## config.mk

```make
export PLATFORM = asap7
export DESIGN_NAME = prog_clk_divider
export DESIGN_NICKNAME = d
export VERILOG_FILES = /design/src/rtl/prog_clk_divider.sv
export SDC_FILE = /design/constraint.sdc
export NUM_CORES = 1
export LEC_CHECK = 0
export BUFFER_PORTS_ARGS = -buffer_cell BUFx2_ASAP7_75t_R
export CORE_MARGIN = 1
export CORE_UTILIZATION = 37
export CORNER = BC
export DETAILED_ROUTE_END_ITERATION = 10
export SLEW_MARGIN = 25
export SYNTH_ARGS = -nofsm -noshare
export SYNTH_HDL_FRONTEND = slang
export SYNTH_SLANG_ARGS = --single-unit
```

## constraint.sdc

```tcl
# times in ps, capacitances in fF
create_clock -name clk -period 425 [get_ports clk]
set_clock_uncertainty 10 [all_clocks]
set_input_delay 63.75 -clock clk [delete_from_list [all_inputs] [get_ports clk]]
set_output_delay 63.75 -clock clk [all_outputs]
set_load 1 [all_outputs]
```

## src/rtl/prog_clk_divider.sv

```systemverilog
// Run-time programmable clock divider: divided waveform, end-of-period tick, glitch-free ratio changes.
// Optional macro CLKDIV_ODD_DUTY50_EN adds a negedge stage giving 50% duty for odd ratios.
module prog_clk_divider #(
  parameter int WIDTH       = 8,
  parameter int DEFAULT_DIV = 2
) (
  input  logic             clk,
  input  logic             reset,
  input  logic             enable,
  input  logic             load,
  input  logic [WIDTH-1:0] div_ratio,
  output logic             clk_out,
  output logic             tick,
  output logic [WIDTH-1:0] count,
  output logic [WIDTH-1:0] active_div,
  output logic             load_pending
);

  typedef enum logic {IDLE = 1'b0, RUN = 1'b1} state_e;

  localparam logic [WIDTH-1:0] DEF_DIV = WIDTH'(DEFAULT_DIV);
  localparam logic [WIDTH-1:0] ONE     = WIDTH'(1);
  localparam logic [WIDTH-1:0] TWO     = WIDTH'(2);

  function automatic logic [WIDTH-1:0] clamp_ratio(input logic [WIDTH-1:0] n);
    return (n < TWO) ? TWO : n;
  endfunction

  // Cycles the posedge-registered phase stays high; written to avoid overflow at N = 2^WIDTH-1.
  function automatic logic [WIDTH-1:0] high_time(input logic [WIDTH-1:0] n);
`ifdef CLKDIV_ODD_DUTY50_EN
    return n >> 1;
`else
    return (n >> 1) + {{(WIDTH-1){1'b0}}, n[0]};
`endif
  endfunction

  state_e           state_q, state_d;
  logic [WIDTH-1:0] cnt_q, cnt_d;
  logic [WIDTH-1:0] n_act_q, n_act_d;
  logic [WIDTH-1:0] n_pend_q, n_pend_d;
  logic             pend_q, pend_d;
  logic             clk_out_q, clk_out_d;
  logic             tick_q, tick_d;
  logic             apply;
  logic             run_d;

  always_comb begin
    state_d  = state_q;
    cnt_d    = cnt_q;
    n_act_d  = n_act_q;
    n_pend_d = n_pend_q;
    pend_d   = pend_q;
    apply    = 1'b0;
    case (state_q)
      IDLE: begin
        cnt_d = '0;
        apply = pend_q;
        if (enable) state_d = RUN;
      end
      RUN: begin
        if (!enable) begin
          state_d = IDLE;
          cnt_d   = '0;
        end else if (cnt_q == n_act_q - ONE) begin
          cnt_d = '0;
          apply = pend_q;
        end else begin
          cnt_d = cnt_q + ONE;
        end
      end
      default: state_d = IDLE;
    endcase
    // The pending value is consumed before a same-edge load overwrites it.
    if (apply) begin
      n_act_d = n_pend_q;
      pend_d  = 1'b0;
    end
    if (load) begin
      n_pend_d = clamp_ratio(div_ratio);
      pend_d   = 1'b1;
    end
    run_d     = (state_d == RUN);
    clk_out_d = run_d && (cnt_d < high_time(n_act_d));
    tick_d    = run_d && (cnt_d == n_act_d - ONE);
  end

  always_ff @(posedge clk or negedge reset) begin
    if (!reset) begin
      state_q   <= IDLE;
      cnt_q     <= '0;
      n_act_q   <= DEF_DIV;
      n_pend_q  <= DEF_DIV;
      pend_q    <= 1'b0;
      clk_out_q <= 1'b0;
      tick_q    <= 1'b0;
    end else begin
      state_q   <= state_d;
      cnt_q     <= cnt_d;
      n_act_q   <= n_act_d;
      n_pend_q  <= n_pend_d;
      pend_q    <= pend_d;
      clk_out_q <= clk_out_d;
      tick_q    <= tick_d;
    end
  end

`ifdef CLKDIV_ODD_DUTY50_EN
  logic neg_q;

  // Half-cycle extension of the high phase for odd ratios; masked once stopped so no runt survives.
  always_ff @(negedge clk or negedge reset) begin
    if (!reset) neg_q <= 1'b0;
    else        neg_q <= clk_out_q & n_act_q[0];
  end

  assign clk_out = clk_out_q | (neg_q & (state_q == RUN));
`else
  assign clk_out = clk_out_q;
`endif

  assign tick         = tick_q;
  assign count        = cnt_q;
  assign active_div   = n_act_q;
  assign load_pending = pend_q;

endmodule

```

==> results of run 1 <==
==> layout make-up <==
cell class              count  area [um^2]  area share
clock buffers               3       0.2187    0.006186
inverters                  37        1.677     0.04742
multi-input cells         156        17.16      0.4854
flip-flops and latches     28        10.61      0.3002
well taps                  66        1.925     0.05443
tie cells                  28        1.225     0.03464
repair buffers             34        2.537     0.07175
==> state kept, by name, summed over array words and instances (netlist names) <==
| register | count |
|---|---|
| count | 8 |
| n_pend_q | 8 |
| state_q | 1 |
| active_div | 8 |
| clk_out | 1 |
| load_pending | 1 |
| tick | 1 |
==> routing by layer <==
metal | GRT usage | share of wire | up-vias
M1 | - | - | 870
M4 | 0.01526 | 0.089 | 14
M3 | 0.1177 | 0.48 | 113
M5 | 0.01214 | 0.013 | 0
M7 | 0 | 0 | -
M6 | 0 | 0 | 0
M2 | 0.1486 | 0.41 | 1228
==> worst register-to-register path: stages (launching register included) <==
cell and delay [ps]:
DFFASRHQNx1 58, AND4x2 36, AND4x1 27, XNOR2x1 7, OA211x2 29, OA211x2 30
OAI21x1 26, BUFx3 28, AO21x1 30, AND4x1 29, AND2x2 20, AND4x1 23
AO21x1 13, OA221x2 16
==> cell families after synthesis <==
family / share of synthesized area
other: 0.001395
and+or+nand+nor: 0.2278
xor gates and xnor gates: 0.1037
adders and majority gates: 0.004184
DFF: 0.3384
AOI/OAI and AO/OA: 0.2115
buffers and inverters: 0.1130
==> power breakdown <==
part	switching (uW)	internal, uW
clock	29.1	9.76
sequential	10.5	83.5
combinational	49.0	53.4
total	88.6	147
==> metrics by stage <==
stage               cells  power [uW]  worst slack (ps)    util
finish                352       235.2             29.75  0.4323
detailed placement    349       198.5             37.43  0.4296
floorplan             264       183.5             47.19       -
CTS                   352       236.0             31.49  0.4323
global placement      349       198.2             41.11  0.4296
global route          352       243.3             18.25  0.4323
==> placed cells by master, fill, tap and decap left out, drive strengths merged, types with 4 or more instances in the layout <==
cell | synthesis | final
OR2 | 4 | 4
OR3 | 10 | 10
OR4 | 5 | 5
XNOR2 | 17 | 17
AO21 | 20 | 20
NOR2 | 10 | 10
BUF | 15 | 37
OA211 | 12 | 12
AND4 | 6 | 6
AND3 | 16 | 16
DFFASRHQN | 28 | 28
OA21 | 7 | 7
TIEHI | 1 | 28
NAND2 | 11 | 11
AND2 | 12 | 12
INV | 37 | 37
OAI21 | 5 | 5
==> how the worst max path moves through the flow <==
| stage | from | to | slack (ps) |
|---|---|---|---|
| after floorplan | active_div[0]$_DFF_PN0_ | clk_out$_DFF_PN0_ | 47 |
| after global placement | active_div[2]$_DFF_PN0_ | tick$_DFF_PN0_ | 41 |
| after detailed placement | active_div[2]$_DFF_PN0_ | tick$_DFF_PN0_ | 37 |
| after CTS | active_div[2]$_DFF_PN0_ | tick$_DFF_PN0_ | 31 |
| after global routing | active_div[2]$_DFF_PN0_ | tick$_DFF_PN0_ | 18 |
| final | active_div[2]$_DFF_PN0_ | tick$_DFF_PN0_ | 30 |
==> flow_summary.json, run 1 <==
{
  "crit_top_cell": "AND4x1",
  "finalHoldViolCount": 0,
  "placed_cell_area_um2": 35.14,
  "port_buffers": 30,
  "vias_per_cell": 6.321,
  "synthesis.area_um2": 31.36,
  "ant_nets": 0,
  "slowest_stage": "DFFASRHQNx1",
  "rrSetupSlack_ps": 30,
  "cts_resized": 0,
  "syn_inst": 237,
  "relSlewSlack": 0.6948,
  "cts_max_path_buffers": 2,
  "dp_hpwl_um": 482.6,
  "status": "complete, no violations",
  "fillCellCount": 472,
  "cts_buffers": 3,
  "dieArea_um2": 125.6,
  "syn_to_final_growth_pct": 12.74,
  "tns_ps": 0,
  "crit_chain": "AND4x2 -> AND4x1 -> XNOR2x1 -> OA211x2 -> OA211x2 -> OAI21x1 -> BUFx3 -> AO21x1 -> AND4x1 -> AND2x2 -> AND4x1 -> AO21x1 -> OA221x2",
  "whs_ps": 16.38,
  "crit_family": "compound AO/OA/AOI/OAI gates",
  "post-cts-setup-buffer-count": 0,
  "ys.flop_type": "DFFASRHQNx1",
  "ir_drop_uv": 1665,
  "yosysTopAreaCellShare": 0.3384,
  "drc": 0,
  "timing.fmax_mhz": 2530,
  "pwr_density_cell_mw_per_mm2": 6652,
  "grt_pass1_vias": 2019,
  "synth.top_cells.by_count": "34 x INVx1, 28 x DFFASRHQNx1, 17 x AO21x1",
  "cts.clk_slew.worst_paths_ps": 33,
  "synth.distinct_cells": 42,
  "yosysTopAreaCell": "DFFASRHQNx1",
  "drtIter0Drc": 60,
  "dr.pass1.iters": 4,
  "yosysSeqAreaShare": 0.3384,
  "insertion_delay_ps": 38,
  "ys_ff_latch": 28,
  "hp-class": "in2reg",
  "cp.depth": 13,
  "root_buffer": "BUFx2",
  "max-cap-violations": 0,
  "grt_pass1_wl_um": 975,
  "htreeDepth": 1,
  "start_util": 0.3834,
  "yosysMostFrequentCell": "INVx1",
  "cts_sinks": 28,
  "io-pin-count": 31,
  "r2r_end": "tick$_DFF_PN0_",
  "place_congestion": 0.5462,
  "worstHoldPathCells": 1,
  "drive_above_1_share": 0.3741,
  "n_antenna_cell": 0,
  "routed_wirelength_um": 608,
  "die_h_um": 11.21,
  "leakage_uw": 0.01933,
  "crit_path_end_kind": "register",
  "m4_length_um": 54,
  "r2r-start": "active_div[2]$_DFF_PN0_",
  "report.final.slew_viol_count": 0,
  "worst-setup-path-type": "reg2reg",
  "core_um2": 81.79,
  "m3_length_um": 294,
  "min_to": "state_q$_DFF_PN0_",
  "hp-start": "enable",
  "wl_m2_um": 250,
  "cp.required_ps": 441,
  "critPathBufInv": 1,
  "fin_crit_ps": 395.3,
  "fin_crit_sh": 0.9300,
  "cts_hold_buffers": 0,
  "track_usage": 0.06040,
  "critPathLaunchType": "register",
  "vias": 2225,
  "grt_max_degree": 29,
  "crit_fanout": 9,
  "rows": 33,
  "ys_async_sr_fraction": 1.000,
  "wl_per_cell_um": 1.727,
  "cts_tree": "done",
  "post-route-cell-area_um2": 35.36,
  "synth_warnings": 1,
  "final_nets": 300,
  "synth.area.top_cells": "DFFASRHQNx1 34%, XNOR2x2 7.2%, AO21x1 4.7%",
  "postSynthAreaPerCell_um2": 0.1323,
  "slowest_delay_ps": 58,
  "r2r_cells": 13,
  "dieWidth_um": 11.21,
  "worstMarginPinSlew_ps": 97.65,
  "overflow": 0,
  "finalSetupViolations": 0,
  "worstPathArrival_ps": 411,
  "rsz0062_at_grt": "no"
}
Note: power is estimated with default switching activity, not from simulation.
==> run 2: changes to the inputs <==
Settings changed: ABC_AREA set to 1.
==> flow_summary.json, run 2 <==
{
  "crit_fanout": 15,
  "m4_length_um": 62,
  "fin_crit_sh": 0.9586,
  "final_common_cell": "NAND2x1",
  "core_um2": 118.4,
  "port_buffers": 30,
  "ys_async_sr_fraction": 1.000,
  "n_antenna_cell": 0,
  "cts_tree": "done",
  "whs_ps": 11.89,
  "synth.top_cells.by_count": "45 x NAND2x1, 41 x INVx1, 41 x NOR2x1",
  "ant_nets": 0,
  "cts_max_path_buffers": 2,
  "die_h_um": 13.02,
  "grt_pass1_wl_um": 1424,
  "vias_per_cell": 6.157,
  "wl_per_cell_um": 1.761,
  "dieArea_um2": 169.4,
  "crit_path_end_kind": "register",
  "relSlewSlack": 0.6930,
  "worstHoldPathCells": 1,
  "dp_hpwl_um": 729.6,
  "leakage_uw": 0.02690,
  "cts_resized": 0,
  "report.final.slew_viol_count": 0,
  "yosysTopAreaCell": "DFFASRHQNx1",
  "finalHoldViolCount": 0,
  "m3_length_um": 428,
  "fin_util": 0.4275,
  "track_usage": 0.06661,
  "ir_drop_uv": 2534,
  "ys_ff_latch": 28,
  "synthesis.area_um2": 44.91,
  "syn_inst": 352,
  "cts_sinks": 28,
  "max-cap-violations": 0,
  "cts.clk_slew.worst_paths_ps": 24,
  "ys.flop_type": "DFFASRHQNx1",
  "highest_layer": "M5",
  "drc": 0,
  "finalSetupViolations": 0,
  "fin_crit_ps": 407.4,
  "insertion_delay_ps": 42,
  "grt_max_degree": 29,
  "status": "complete, no violations",
  "r2r_end": "clk_out$_DFF_PN0_",
  "grt_pass1_vias": 2816,
  "hp-class": "in2reg",
  "fillCellCount": 633,
  "worstPathArrival_ps": 429,
  "pwr_density_cell_mw_per_mm2": 7309,
  "overflow": 0,
  "r2r_cells": 20,
  "routed_wirelength_um": 861,
  "htreeDepth": 1,
  "place_congestion": 0.5587,
  "cts_buffers": 3,
  "final_cell_mix": "45 x NAND2x1, 41 x INVx1, 41 x NOR2x1, 39 x OAI21x1, 30 x BUFx2",
  "min_to": "state_q$_DFF_PN0_",
  "drtIter0Drc": 38,
  "final_nets": 422,
  "io-pin-count": 31,
  "rows": 40,
  "vias": 3011,
  "seq_area_um2": 10.61,
  "tns_ps": 0,
  "wl_m2_um": 352,
  "yosysTopAreaCellShare": 0.2364,
  "timing.fmax_mhz": 2455,
  "synth.distinct_cells": 30,
  "worst-setup-path-type": "reg2reg",
  "postSynthAreaPerCell_um2": 0.1276,
  "dr.pass1.iters": 2,
  "drive_above_1_share": 0.2445,
  "root_buffer": "BUFx4",
  "critPathLaunchType": "register",
  "synth_warnings": 1,
  "cp.required_ps": 446,
  "yosysSeqAreaShare": 0.2364,
  "rrSetupSlack_ps": 18,
  "yosysMostFrequentCell": "NAND2x1",
  "hp-start": "enable",
  "start_util": 0.3793,
  "syn_to_final_growth_pct": 12.70,
  "r2r-start": "active_div[4]$_DFF_PN0_",
  "worstMarginPinSlew_ps": 98.25,
  "synth.area.top_cells": "DFFASRHQNx1 24%, NAND3x1 10%, OAI21x1 10%",
  "dieWidth_um": 13.02,
  "rsz0062_at_grt": "no",
  "multiInputGateArea_um2": 30.18
}
-- run 2: layer usage --
layer | GRT usage | up-vias
M7 | 0 | -
M6 | 0 | 0
M5 | 0.01458 | 0
M4 | 0.01196 | 15
M3 | 0.1334 | 120
M2 | 0.1640 | 1664
M1 | - | 1212
-- run 2: what timing repair did --
action,in CTS,in global routing
setup buffers,0,5
hold buffers,0,0
endpoints found under the setup margin,0,2
hold endpoints to repair,0,0
-- run 2: cell type report --
cell class / count / area share
tie cells: 28 / 0.02420
multi-input cells: 257 / 0.5964
clock buffers: 4 / 0.009507
flip-flops and latches: 28 / 0.2097
well taps: 80 / 0.04610
repair buffers: 41 / 0.06684
inverters: 51 / 0.04725
-- run 2: worst max-delay path by stage --
stage	from	endpoint	cells past startpoint
3_5_place_dp	active_div[0]$_DFF_PN0_	clk_out$_DFF_PN0_	18
2_1_floorplan	active_div[0]$_DFF_PN0_	clk_out$_DFF_PN0_	19
4_1_cts	active_div[0]$_DFF_PN0_	clk_out$_DFF_PN0_	18
5_1_grt	active_div[4]$_DFF_PN0_	clk_out$_DFF_PN0_	20
6_report	active_div[4]$_DFF_PN0_	clk_out$_DFF_PN0_	20
3_3_place_gp	active_div[0]$_DFF_PN0_	clk_out$_DFF_PN0_	18
-- run 2: where the power goes --
part           internal [uW]  switching [uW]
clock network           27.7            31.4
logic                   76.4             141
registers               81.5            12.2
total                    186             184
-- run 2: metrics by stage --
| step | setup WS (ps) | power, uW | cell area (um^2) | std cells |
|---|---|---|---|---|
| after floorplan | 57.87 | 287.8 | 46.09 | 379 |
| after global placement | 15.77 | 306.6 | 49.51 | 480 |
| after detailed placement | 11.31 | 308.3 | 49.51 | 480 |
| after CTS | 7.656 | 367.0 | 49.99 | 484 |
| after global routing | 0.7029 | 385.3 | 50.61 | 489 |
| final | 17.60 | 369.9 | 50.61 | 489 |
-- run 2: critical path: stages, from the launching register on --
cell and delay [ps]:
DFFASRHQNx1 66, NAND2x2 25, INVx1 15, NAND3x1 17, NAND2x1 13, NAND2x1 11
NOR2x1 10, NAND2x1 13, NOR2x2 14, AOI21x1 10, BUFx3 28, OAI21x1 12
NAND2x1 23, NAND2x1 21, NOR2x1 18, AOI21x1 18, INVx1 12, AOI21x1 10
OAI21x1 16, NOR3x1 17, NOR2x2 8
-- run 2: kinds of logic after synthesis --
family	Yosys count	share of synthesized area
AND/OR/NAND/NOR	171	0.4435
AO/OA/AOI/OAI	75	0.1886
flip-flops	28	0.2364
XOR/XNOR	11	0.03994
other	1	0.0009740
buffers and inverters	66	0.09058
==> run 3: changes to the inputs <==
Clock period 425 ps to 450 ps, I/O delays scaled along.
==> flow_summary.json, run 3 (synthesis gave the netlist of run 2 again) <==
{
  "status": "complete, no violations",
  "final_nets": 416,
  "track_usage": 0.06343,
  "grt_max_degree": 29,
  "fin_crit_ps": 423.4,
  "drive_above_1_share": 0.2333,
  "final_common_cell": "NAND2x1",
  "max-cap-violations": 0,
  "fin_crit_sh": 0.9408,
  "sw_frac_of_total": 0.5031,
  "crit_path_end_kind": "register",
  "cts_max_path_buffers": 2,
  "timing.fmax_mhz": 2362,
  "slowest_delay_ps": 71,
  "place_congestion": 0.5684,
  "finalHoldViolCount": 0,
  "hp-class": "in2reg",
  "seqPwrFrac": 0.273,
  "io-pin-count": 31,
  "tns_ps": 0,
  "wl_per_cell_um": 1.729,
  "crit_fanout": 14,
  "core_um2": 118.4,
  "dp_hpwl_um": 717.5,
  "post-cts-setup-buffer-count": 0,
  "start_util": 0.3793,
  "crit_chain": "NAND3x2 -> NOR2x1 -> OAI21x1 -> INVx1 -> AOI21x1 -> NAND2x2 -> NOR2x2 -> AOI21x1 -> BUFx6f -> OAI21x1 -> NAND2x1 -> NAND2x1 -> NOR2x1 -> NAND2x2 -> XOR2x2 -> XOR2x1 -> NAND3x1 -> NOR2x2",
  "cts_hold_buffers": 0,
  "slowest_stage": "DFFASRHQNx1",
  "worstPathArrival_ps": 443,
  "cts.clk_slew.worst_paths_ps": 22,
  "cts_tree": "done",
  "p_switching_uw": 172.2,
  "grt_pass1_vias": 2828,
  "cp.required_ps": 470,
  "grt_pass1_wl_um": 1377,
  "vias": 2951,
  "routed_wirelength_um": 835,
  "dr.pass1.iters": 2,
  "cts_buffers": 3,
  "ant_nets": 0,
  "leakage_uw": 0.02618,
  "power.share.clock": 0.161,
  "drc": 0,
  "worst-setup-path-type": "reg2reg",
  "worstMarginPinSlew_ps": 97.62,
  "htreeDepth": 1,
  "rows": 40,
  "vias_per_cell": 6.110,
  "root_buffer": "BUFx4",
  "dieWidth_um": 13.02,
  "dieArea_um2": 169.4,
  "ir_drop_uv": 1935,
  "port_buffers": 30,
  "syn_to_final_growth_pct": 11.14,
  "pwr_density_cell_mw_per_mm2": 6860,
  "rsz0062_at_grt": "no",
  "cts_sinks": 28,
  "power_uw": 342.4,
  "combPwrFrac": 0.566,
  "relSlewSlack": 0.6949,
  "cts_resized": 0,
  "overflow": 0,
  "drtIter0Drc": 48,
  "insertion_delay_ps": 42,
  "finalSetupViolations": 0,
  "die_h_um": 13.02,
  "report.final.slew_viol_count": 0,
  "critPathLaunchType": "register",
  "p_int_uw": 170.1,
  "final_cell_mix": "45 x NAND2x1, 41 x INVx1, 41 x NOR2x1, 39 x OAI21x1, 30 x BUFx2",
  "n_antenna_cell": 0
}
run 3: cell types whose count changed in the layout (fill, tap and decap cells not counted):
cell    change
BUFx3       -3
BUFx6f      -3
run 3: cell type report:
class	count	area, um^2
clock buffer	4	0.4811
fill	646	68.48
inverter	51	2.391
multi-input combinational	257	30.18
sequential	28	10.61
tap	80	2.333
tie	28	1.225
timing repair buffer	35	2.683
run 3: layer usage:
metal	routed length [um]	vias up	global-route usage
M4	56	10	0.01244
M2	354	1646	0.1562
M7	0	-	0
M3	415	96	0.1301
M6	0	0	0
M1	-	1199	-
M5	9	0	0.008651
run 3: worst paths after layout:
kind	start	endpoint	slack [ps]	depth (start not counted)
max in group asynchronous	reset	active_div[1]$_DFF_PN1_	355	1
worst min register to register	n_pend_q[1]$_DFFE_PN1P_	n_pend_q[1]$_DFFE_PN1P_	36	1
worst max register to register	active_div[0]$_DFF_PN0_	tick$_DFF_PN0_	27	18
worst max-delay path	active_div[0]$_DFF_PN0_	tick$_DFF_PN0_	27	18
worst min-delay path	enable	state_q$_DFF_PN0_	17	1
min in group asynchronous	reset	n_pend_q[7]$_DFFE_PN0P_	28	1
run 3: critical path, delay by kind of cell, from the launching register on:
family | cells | cell delay, ps
and+or+nand+nor | 10 | 186
buffers and inverters | 2 | 33
DFF | 1 | 71
xor gates and xnor gates | 2 | 45
AOI/OAI and AO/OA | 4 | 57
run 3: power groups by stage:
stage	registers, uW	clock network (uW)	logic [uW]
2_1_floorplan	84.9	0	187
3_3_place_gp	95.6	0	194
3_5_place_dp	95.8	0	195
4_1_cts	93.6	55.9	195
5_1_grt	94.5	58.6	203
6_report	93.4	55.2	194
run 3: metrics by stage:
step | area, um^2 | util | worst slack, ps | hold slack [ps] | std cells
6_report | 49.91 | 0.4216 | 26.63 | 16.91 | 483
5_1_grt | 49.91 | 0.4216 | 7.508 | 15.74 | 483
4_1_cts | 49.91 | 0.4216 | 27.53 | 16.68 | 483
3_5_place_dp | 49.43 | 0.4175 | 30.05 | 36.38 | 479
3_3_place_gp | 49.43 | 0.4175 | 35.52 | 35.40 | 479
2_1_floorplan | 46.09 | - | 82.87 | 31.71 | 379
